$ cat config.mk
export PLATFORM = asap7
export DESIGN_NAME = thermal_fb_scheduler
export DESIGN_NICKNAME = d
export VERILOG_FILES = /design/src/rtl/thermal_fb_scheduler.sv
export SDC_FILE = /design/constraint.sdc
export NUM_CORES = 1
export LEC_CHECK = 0
export BUFFER_PORTS_ARGS = -buffer_cell BUFx2_ASAP7_75t_R
export CAP_MARGIN = 20
export CORE_MARGIN = 2
export CORE_UTILIZATION = 46
export CORNER = TC
export CTS_BUF_LIST = BUFx4_ASAP7_75t_R BUFx8_ASAP7_75t_R
export CTS_CLUSTER_DIAMETER = 50
export DETAILED_ROUTE_END_ITERATION = 10
export PLACE_DENSITY = 0.79
export SETUP_SLACK_MARGIN = 40.0
export SYNTH_ARGS = -nofsm -noshare
export SYNTH_HDL_FRONTEND = slang
export SYNTH_SLANG_ARGS = --single-unit
$ cat constraint.sdc
# times in ps, capacitances in fF
create_clock -name i_clk_pixel -period 243 [get_ports i_clk_pixel]
set_input_delay 24.3 -clock i_clk_pixel [delete_from_list [all_inputs] [get_ports i_clk_pixel]]
set_output_delay 24.3 -clock i_clk_pixel [all_outputs]
set_load 3 [all_outputs]
$ cat src/rtl/thermal_fb_scheduler.sv
// Arbitrates a single-port frame-buffer RAM between VGA display reads (priority)
// and a sensor writer filling the back bank; swaps banks at the frame boundary.
module thermal_fb_scheduler #(
    parameter int SRC_W      = 32,
    parameter int SRC_H      = 24,
    parameter int SCALE_LOG2 = 4,
    parameter int WIN_X0     = 64,
    parameter int WIN_Y0     = 48,
    parameter int DISP_H     = 480,
    parameter int DATA_W     = 8,
    parameter int ADDR_W     = 11
) (
    input  logic              i_clk_pixel,
    input  logic              i_rst_n,
    input  logic [9:0]        i_x,
    input  logic [9:0]        i_y,
    input  logic              i_data_en,
    input  logic              i_wr_valid,
    output logic              o_wr_ready,
    input  logic [9:0]        i_wr_addr,
    input  logic [DATA_W-1:0] i_wr_data,
    output logic              o_ram_en,
    output logic              o_ram_we,
    output logic [ADDR_W-1:0] o_ram_addr,
    output logic [DATA_W-1:0] o_ram_wdata,
    input  logic [DATA_W-1:0] i_ram_rdata,
    output logic [DATA_W-1:0] o_pix_data,
    output logic              o_pix_in_win,
    output logic              o_swap,
    output logic              o_rd_bank,
    output logic              o_dbg_state
);

    localparam int CELLS  = SRC_W * SRC_H;
    localparam int WIN_X1 = WIN_X0 + (SRC_W << SCALE_LOG2);
    localparam int WIN_Y1 = WIN_Y0 + (SRC_H << SCALE_LOG2);
    localparam logic [ADDR_W-1:0] CELLS_A = ADDR_W'(CELLS);
    localparam logic [ADDR_W-1:0] SRC_W_A = ADDR_W'(SRC_W);

    typedef enum logic {ST_FILL = 1'b0, ST_PENDING = 1'b1} state_t;

    state_t state, state_next;

    logic              in_win;
    logic              boundary;
    logic              wr_in_range;
    logic              wr_last;
    logic              wr_ready;
    logic              wr_fire;
    logic              swap_now;
    logic [9:0]        dx, dy, cell_x, cell_y;
    logic [ADDR_W-1:0] rd_addr;
    logic [ADDR_W-1:0] wr_full_addr;
    logic              win_d1, win_d2;

    assign in_win = i_data_en
                 && (i_x >= 10'(WIN_X0)) && (i_x < 10'(WIN_X1))
                 && (i_y >= 10'(WIN_Y0)) && (i_y < 10'(WIN_Y1));
    assign boundary = (i_x == 10'd0) && (i_y == 10'(DISP_H));

    assign dx      = i_x - 10'(WIN_X0);
    assign dy      = i_y - 10'(WIN_Y0);
    assign cell_x  = dx >> SCALE_LOG2;
    assign cell_y  = dy >> SCALE_LOG2;
    assign rd_addr = (o_rd_bank ? CELLS_A : '0) + ADDR_W'(cell_y) * SRC_W_A + ADDR_W'(cell_x);

    // The writer always targets the bank not being displayed.
    assign wr_full_addr = (o_rd_bank ? '0 : CELLS_A) + ADDR_W'(i_wr_addr);
    assign wr_in_range  = i_wr_addr < 10'(CELLS);
    assign wr_last      = i_wr_addr == 10'(CELLS - 1);
    assign wr_fire      = i_wr_valid && wr_ready;

    // Handshake: a cell transfers on any cycle where i_wr_valid && o_wr_ready;
    // ready never depends on valid. Out-of-range cells are consumed but not stored.
    assign o_wr_ready  = wr_ready && i_rst_n;
    assign o_dbg_state = state;

    always_ff @(posedge i_clk_pixel or negedge i_rst_n) begin
        if (!i_rst_n) state <= ST_FILL;
        else          state <= state_next;
    end

    always_comb begin
        state_next = state;
        wr_ready   = 1'b0;
        swap_now   = 1'b0;
        case (state)
            ST_FILL: begin
                wr_ready = !in_win;
                if (i_wr_valid && !in_win && wr_last) state_next = ST_PENDING;
            end
            ST_PENDING: begin
                if (boundary) begin
                    swap_now   = 1'b1;
                    state_next = ST_FILL;
                end
            end
            default: state_next = ST_FILL;
        endcase
    end

    always_ff @(posedge i_clk_pixel or negedge i_rst_n) begin
        if (!i_rst_n) begin
            o_ram_en     <= 1'b0;
            o_ram_we     <= 1'b0;
            o_ram_addr   <= '0;
            o_ram_wdata  <= '0;
            win_d1       <= 1'b0;
            win_d2       <= 1'b0;
            o_pix_in_win <= 1'b0;
            o_pix_data   <= '0;
            o_swap       <= 1'b0;
            o_rd_bank    <= 1'b0;
        end else begin
            o_ram_en <= 1'b0;
            o_ram_we <= 1'b0;
            if (in_win) begin
                o_ram_en   <= 1'b1;
                o_ram_addr <= rd_addr;
            end else if (wr_fire && wr_in_range) begin
                o_ram_en    <= 1'b1;
                o_ram_we    <= 1'b1;
                o_ram_addr  <= wr_full_addr;
                o_ram_wdata <= i_wr_data;
            end
            // Window flag tracks the read through the RAM's one-cycle latency.
            win_d1       <= in_win;
            win_d2       <= win_d1;
            o_pix_in_win <= win_d2;
            o_pix_data   <= win_d2 ? i_ram_rdata : '0;
            o_swap       <= swap_now;
            if (swap_now) o_rd_bank <= ~o_rd_bank;
        end
    end

endmodule

==> impl_metrics.py, run 1 <==
metrics = {
    "status": {
        "status": "complete, no violations",
    },
    "floorplan": {
        "rows": 27,
        "start_util_pct": 48.7,
        "floorplan.io_pins": 84,
        "dieArea_sq_um": 135,
        "die_h_um": 11.6,
        "die_w_um": 11.6,
        "coreArea_sq_um": 55.1,
    },
    "critical_path": {
        "path_class": "reg2reg",
        "cp.arrival_ps": 263,
        "slowest_stage": "DFFASRHQNx1",
        "cp_cell_sequence": "NAND2x1, BUFx3, AOI21x1, BUFx6f, NAND2x1, OA211x2, AOI21x1",
        "cp_top_family": "compound AO/OA/AOI/OAI gates",
        "cp_max_fo": 18,
        "max_stage_delay_ps": 65,
        "startpoint_type": "register",
        "critPathBufInv": 2,
        "worst_ep_required_time_ps": 280,
        "critPathCaptureType": "register",
    },
    "global_routing": {
        "grt_use_total_pct": 6.39,
        "grt_pass1_wl_um": 1120,
        "grt_pass1_vias": 2246,
        "grt_max_degree": 36,
        "grt.overflow.total": 0,
    },
    "synthesis": {
        "avgSynthCellArea_sq_um": 0.140,
        "synth.top_cell.area_share_pct": 49.5,
        "yosys_warnings": 1,
        "synthTopCellsByArea": "DFFASRHQNx1 (49%), INVx1 (7.2%), AO21x1 (4.9%), OA211x2 (4.8%), AND2x2 (3.9%)",
        "netlist_instances": 192,
        "yosys.cell_types.count": 29,
        "synth.largest_area_cell": "DFFASRHQNx1",
        "yosysSeqAreaShare_pct": 49.5,
        "netlist_area_sq_um": 26.8,
        "ys_seq_elements": 35,
    },
    "sta": {
        "slew_viol_final": 0,
        "tightest_slew_ps": 106,
        "final-hold-violation-count": 0,
        "period_share_pct": 92.8,
        "fin_skew_ps": 3.38,
        "rsz0062_at_grt": "true",
        "slew_headroom_pct": 66.8,
        "timing.fmax_ghz": 4.43,
        "setup_slack_ps": 17.4,
        "setup_viol": 0,
        "min_period_ps": 226,
    },
    "worst_hold_path": {
        "holdCritPathClass": "in2async",
    },
    "cells_and_area": {
        "largest_register_ff_count": 11,
        "fin_nets": 397,
        "reg_top3": "o_ram_addr x11, o_pix_data x8, o_ram_wdata x8",
        "syn2layout_area_growth_pct": 47.8,
        "nFillCells": 297,
        "antennaDiodeCount": 0,
        "regMostFlops": "o_ram_addr",
        "drive_gt1_share_pct": 48.4,
        "stdcell_area_sq_um": 39.7,
    },
    "place": {
        "gp_congestion": 0.531,
        "dp_hpwl_um": 566,
        "post-place-ws_ps": -2.15,
        "port_buffers": 83,
        "place_area_sq_um": 36.6,
    },
    "clocking": {
        "clk_path_buf_depth": 2,
        "cts_max_level": 2,
        "cts_buffers": 5,
        "cts.sinks": 35,
        "root_buffer": "BUFx4",
        "clk_pin_slew_ps": 21,
        "cts_tree": "built",
        "worstSkewPairLatency_ps": 54,
    },
    "route": {
        "vias_per_cell": 5.81,
        "wl_per_cell_um": 1.80,
        "vias": 2330,
        "totalWireLength_um": 720,
        "drt_iter0_markers": 78,
        "drt-pass1-iter-count": 3,
        "drc": 0,
        "ant_nets": 0,
    },
    "flow_run": {
        "drv_cap": 0,
    },
    "power": {
        "leakage_nw": 28.7,
        "power_w": 0.000400,
        "power.density_nw_per_um2": 10100,
        "irDropWorstVdd_mv": 2.57,
    },
}
area by class of cell:
type	count	area (sq um)	area share, %
clock buffer	6	0.685	1.73
clock inverter	1	0.0583	0.147
inverter	45	2.04	5.15
multi-input combinational	104	10.9	27.5
sequential	35	13.3	33.5
tap	54	1.57	3.97
tie	35	1.53	3.86
timing repair buffer	121	9.58	24.2
power breakdown:
part	internal (W)	switching (W)	total (W)
clock	0.0000520	0.0000548	0.000107
combinational	0.0000691	0.0000714	0.000141
sequential	0.000146	0.00000637	0.000153
cell usage in the layout, fill, tap and decap left out, drive strengths merged:
master     count
DFFASRHQN     35
AOI21          2
INV           46
AND4           1
NOR2           2
AO32           1
NAND2         10
AOI22          1
OR2            2
AO22           1
TIEHI         35
AO21          15
AND3          11
AO31           1
OR3           12
AND5           2
NAND3          1
XOR2           3
AOI211         1
AND2          12
OR5            3
OAI21          2
OA21           3
OR4            4
OA211         11
BUF          127
XNOR2          3
metal layers:
metal  vias up  routed length [um]  track usage, %
M7           -                   0               0
M6           0                   0               0
M5           0                  46            2.92
M4          43                  99            3.93
M3         176                 316            12.2
M2        1212                 257            12.5
M1         899                   -               -
path summary, 6_finish.rpt:
| kind | startpoint | to | slack [ps] | depth (start not counted) |
|---|---|---|---|---|
| max in group asynchronous | i_rst_n | o_ram_addr[7]$_DFFE_PN0P_ | 210 | 2 |
| hold reg to reg | win_d1$_DFF_PN0_ | win_d2$_DFF_PN0_ | 46 | 1 |
| min in group i_clk_pixel | i_wr_data[3] | o_ram_wdata[3]$_DFFE_PN0P_ | 2 | 3 |
| setup / recovery | o_dbg_state$_DFF_PN0_ | o_ram_addr[2]$_DFFE_PN0P_ | 17 | 7 |
| setup reg to reg | o_dbg_state$_DFF_PN0_ | o_ram_addr[2]$_DFFE_PN0P_ | 17 | 7 |
| hold / removal | i_rst_n | o_ram_en$_DFF_PN0_ | 1 | 2 |
worst reg2reg max path: stages (launching register included):
cell and delay (ps):
DFFASRHQNx1 65, NAND2x1 15, BUFx3 22, AOI21x1 16, BUFx6f 26, NAND2x1 14, OA211x2 37, AOI21x1 13
per-stage QoR:
step	utilization [%]	hold WS, ps	setup TNS (ps)	cells
final	72.0	1.27	0	401
after global routing	72.0	0.665	0	401
after CTS	71.3	0.331	0	399
after detailed placement	66.4	47.1	-2.15	369
after global placement	66.4	46.8	0	369
after floorplan	-	3.14	-20.1	226
Yosys cell counts:
| master | instances |
|---|---|
| NOR2x1 | 2 |
| NAND2x1 | 10 |
| OR4x1 | 4 |
| AND4x1 | 1 |
| OAI21x1 | 2 |
| OA21x2 | 3 |
| OA211x2 | 11 |
| INVx1 | 44 |
| DFFASRHQNx1 | 35 |
| XOR2x2 | 3 |
| BUFx2 | 6 |
| AO21x1 | 15 |
| AO22x1 | 1 |
| BUFx12f | 1 |
| AOI22x1 | 1 |
| AND2x2 | 12 |
| OR2x2 | 2 |
| AND3x1 | 11 |
| AOI211x1 | 1 |
| XNOR2x2 | 3 |
| OR3x1 | 12 |
| NAND3x2 | 1 |
| INVx4 | 1 |
| OR5x1 | 3 |
| AO32x1 | 1 |
| TIEHIx1 | 1 |
| AOI21x1 | 2 |
| AND5x1 | 2 |
| AO31x2 | 1 |
repair_timing:
action	in CTS	in global routing
hold buffers	14	2
hold endpoints to repair	14	2
pin swaps	14	6
setup buffers	9	0
endpoints found under the setup margin	23	22
gates resized for setup	4	4
cells by family after synthesis:
family                    Yosys count  share of synthesized area (%)
buffers and inverters              52                           10.1
and+or+nand+nor                    60                           21.1
DFF                                35                           49.5
xor gates and xnor gates            6                           3.59
AOI/OAI and AO/OA                  38                           15.5
other                               1                          0.163
Note: power is estimated with default switching activity, not from simulation.
==> run 2: changes to the inputs <==
--- a/config.mk
+++ b/config.mk
@@ -13,7 +13,7 @@
 export CTS_BUF_LIST = BUFx4_ASAP7_75t_R BUFx8_ASAP7_75t_R
 export CTS_CLUSTER_DIAMETER = 50
 export DETAILED_ROUTE_END_ITERATION = 10
-export PLACE_DENSITY = 0.79
+export PLACE_DENSITY = 0.8
 export SETUP_SLACK_MARGIN = 40.0
 export SYNTH_ARGS = -nofsm -noshare
 export SYNTH_HDL_FRONTEND = slang
==> impl_metrics.py, run 2 (same netlist as run 1, synthesis figures left out) <==
metrics = {
    "status": {
        "status": "complete, no violations",
    },
    "cells_and_area": {
        "multi_input_area_sq_um": 11.1,
        "seqCellArea_sq_um": 13.3,
        "regMostFlops": "o_ram_addr",
        "fin_nets": 407,
        "antennaDiodeCount": 0,
        "final_cell_mix": "BUFx2 (97), INVx1 (42), DFFASRHQNx1 (35), TIEHIx1 (35), BUFx3 (28)",
        "layout_commonest_cell": "BUFx2",
        "reg_top3": "o_ram_addr x11, o_pix_data x8, o_ram_wdata x8",
        "fin_util_pct": 73.8,
        "syn2layout_area_growth_pct": 51.5,
        "drive_gt1_share_pct": 50.1,
        "nFillCells": 304,
        "largest_register_ff_count": 11,
    },
    "critical_path": {
        "endpoint": "o_ram_addr[9]$_DFFE_PN0P_",
        "rr_worst_depth": 6,
        "cpMostUsedCell": "AO21x1",
        "worstSetupPathDepth": 6,
        "r2r-start": "o_dbg_state$_DFF_PN0_",
        "startpoint": "o_dbg_state$_DFF_PN0_",
        "max_stage_delay_ps": 65,
        "r2r_end": "o_ram_addr[9]$_DFFE_PN0P_",
        "critPathCaptureType": "register",
        "cp_top_family": "compound AO/OA/AOI/OAI gates",
        "cp_max_fo": 6,
        "worst_ep_required_time_ps": 292,
        "critPathBufInv": 1,
        "path_class": "reg2reg",
        "cp.arrival_ps": 275,
        "cp_cell_sequence": "NAND2x1, AO21x1, BUFx3, OR3x1, OA211x2, AO21x1",
        "slowest_stage": "DFFASRHQNx1",
        "startpoint_type": "register",
        "r2r_setup_slack_ps": 17,
    },
    "sta": {
        "min_period_ps": 226,
        "setup_slack_ps": 17.4,
        "period_share_pct": 92.9,
        "slew_headroom_pct": 66.8,
        "timing.fmax_ghz": 4.43,
        "tightest_slew_ps": 106,
        "rsz0062_at_grt": "true",
        "final-hold-violation-count": 0,
        "slew_viol_final": 0,
        "fin_skew_ps": 2.38,
        "setup_viol": 0,
        "hold_slack_ps": 0.0203,
    },
    "global_routing": {
        "grt.overflow.total": 0,
        "grt_pass1_wl_um": 1150,
        "grt_max_degree": 36,
        "grt_use_total_pct": 6.49,
        "grt_pass1_vias": 2318,
    },
    "power": {
        "leakage_nw": 30.2,
        "p_switching_w": 0.000134,
        "power.density_nw_per_um2": 9920,
        "power_w": 0.000403,
        "pwr-share-seq_pct": 37.8,
        "p_int_w": 0.000270,
        "p_clk_share_pct": 26.3,
        "sw_frac_of_total_pct": 33.1,
        "irDropWorstVdd_mv": 2.86,
        "comb_power_share_pct": 35.8,
    },
    "clocking": {
        "cts_tree": "built",
        "clk_path_buf_depth": 2,
        "root_buffer": "BUFx4",
        "cts.sinks": 35,
        "clk_pin_slew_ps": 20,
        "cts_buffers": 5,
        "cts_max_level": 2,
        "worstSkewPairLatency_ps": 54,
    },
    "route": {
        "vias_per_cell": 5.88,
        "drt-pass1-iter-count": 4,
        "drc": 0,
        "m2Wirelength_um": 244,
        "wl_m4_um": 112,
        "ant_nets": 0,
        "drt_iter0_markers": 57,
        "dr_wl_m3_um": 333,
        "totalWireLength_um": 738,
        "vias": 2416,
        "wl_per_cell_um": 1.80,
    },
    "worst_hold_path": {
        "holdCritPathClass": "in2async",
    },
    "floorplan": {
        "floorplan.io_pins": 84,
        "die_w_um": 11.6,
        "start_util_pct": 48.7,
        "die_h_um": 11.6,
        "coreArea_sq_um": 55.1,
        "rows": 27,
        "dieArea_sq_um": 135,
    },
    "place": {
        "dp_hpwl_um": 578,
        "gp_congestion": 0.533,
        "port_buffers": 83,
        "post-place-ws_ps": 0.0171,
    },
    "flow_run": {
        "drv_cap": 0,
    },
}
[run 2: cell count changes in the layout (fill, tap and decap cells not counted)]
| cell | delta |
|---|---|
| BUFx3 | +11 |
| AND5x2 | +1 |
| BUFx6f | -1 |
| AND5x1 | -1 |
[run 2: final cells by class]
cell class                 count  area share, %
tap                           54           3.87
clock inverter                 1          0.143
inverter                      45           5.02
tie                           35           3.77
timing repair buffer         131           25.6
sequential                    35           32.6
multi-input combinational    104           27.3
clock buffer                   6           1.69
[run 2: worst min path at each step]
stage | depth (start not counted) | to | startpoint | slack (ps)
2_1_floorplan | 0 | o_dbg_state$_DFF_PN0_ | i_rst_n | 3
3_3_place_gp | 2 | o_pix_data[6]$_DFF_PN0_ | i_ram_rdata[6] | 47
3_5_place_dp | 2 | o_pix_data[6]$_DFF_PN0_ | i_ram_rdata[6] | 47
4_1_cts | 3 | o_ram_wdata[7]$_DFFE_PN0P_ | i_wr_data[7] | 0.2
5_1_grt | 3 | o_ram_wdata[6]$_DFFE_PN0P_ | i_wr_data[6] | 0.9
6_report | 2 | o_ram_addr[8]$_DFFE_PN0P_ | i_rst_n | 0.02
[run 2: power groups by stage]
stage                     sequential (W)  clock [W]  combinational, W
final                           0.000153   0.000106          0.000145
after global routing            0.000153   0.000112          0.000152
after CTS                       0.000153   0.000106          0.000140
after detailed placement        0.000156          0          0.000133
after global placement          0.000156          0          0.000131
after floorplan                 0.000156          0         0.0000822
[run 2: repair_timing]
action	CTS	global route
endpoints found under the hold margin	14	3
gates cloned	0	1
pin swaps	7	16
setup buffers	8	5
resized for setup	4	5
endpoints found under the setup margin	23	22
hold buffers	14	3
[run 2: stage by stage]
step	cell area, sq um	setup TNS, ps	std cells
floorplan	28.5	-20.1	226
global placement	36.9	0	373
detailed placement	36.9	0	373
CTS	39.6	0	402
global route	40.6	0	411
finish	40.6	0	411
[run 2: layer usage]
layer	GRT usage, %	vias to the layer above	part of all wire [%]
M1	-	919	-
M2	12.4	1259	33
M3	12.7	192	45
M4	4.14	46	15
M5	2.62	0	6.5
M6	0	0	0
M7	0	-	0
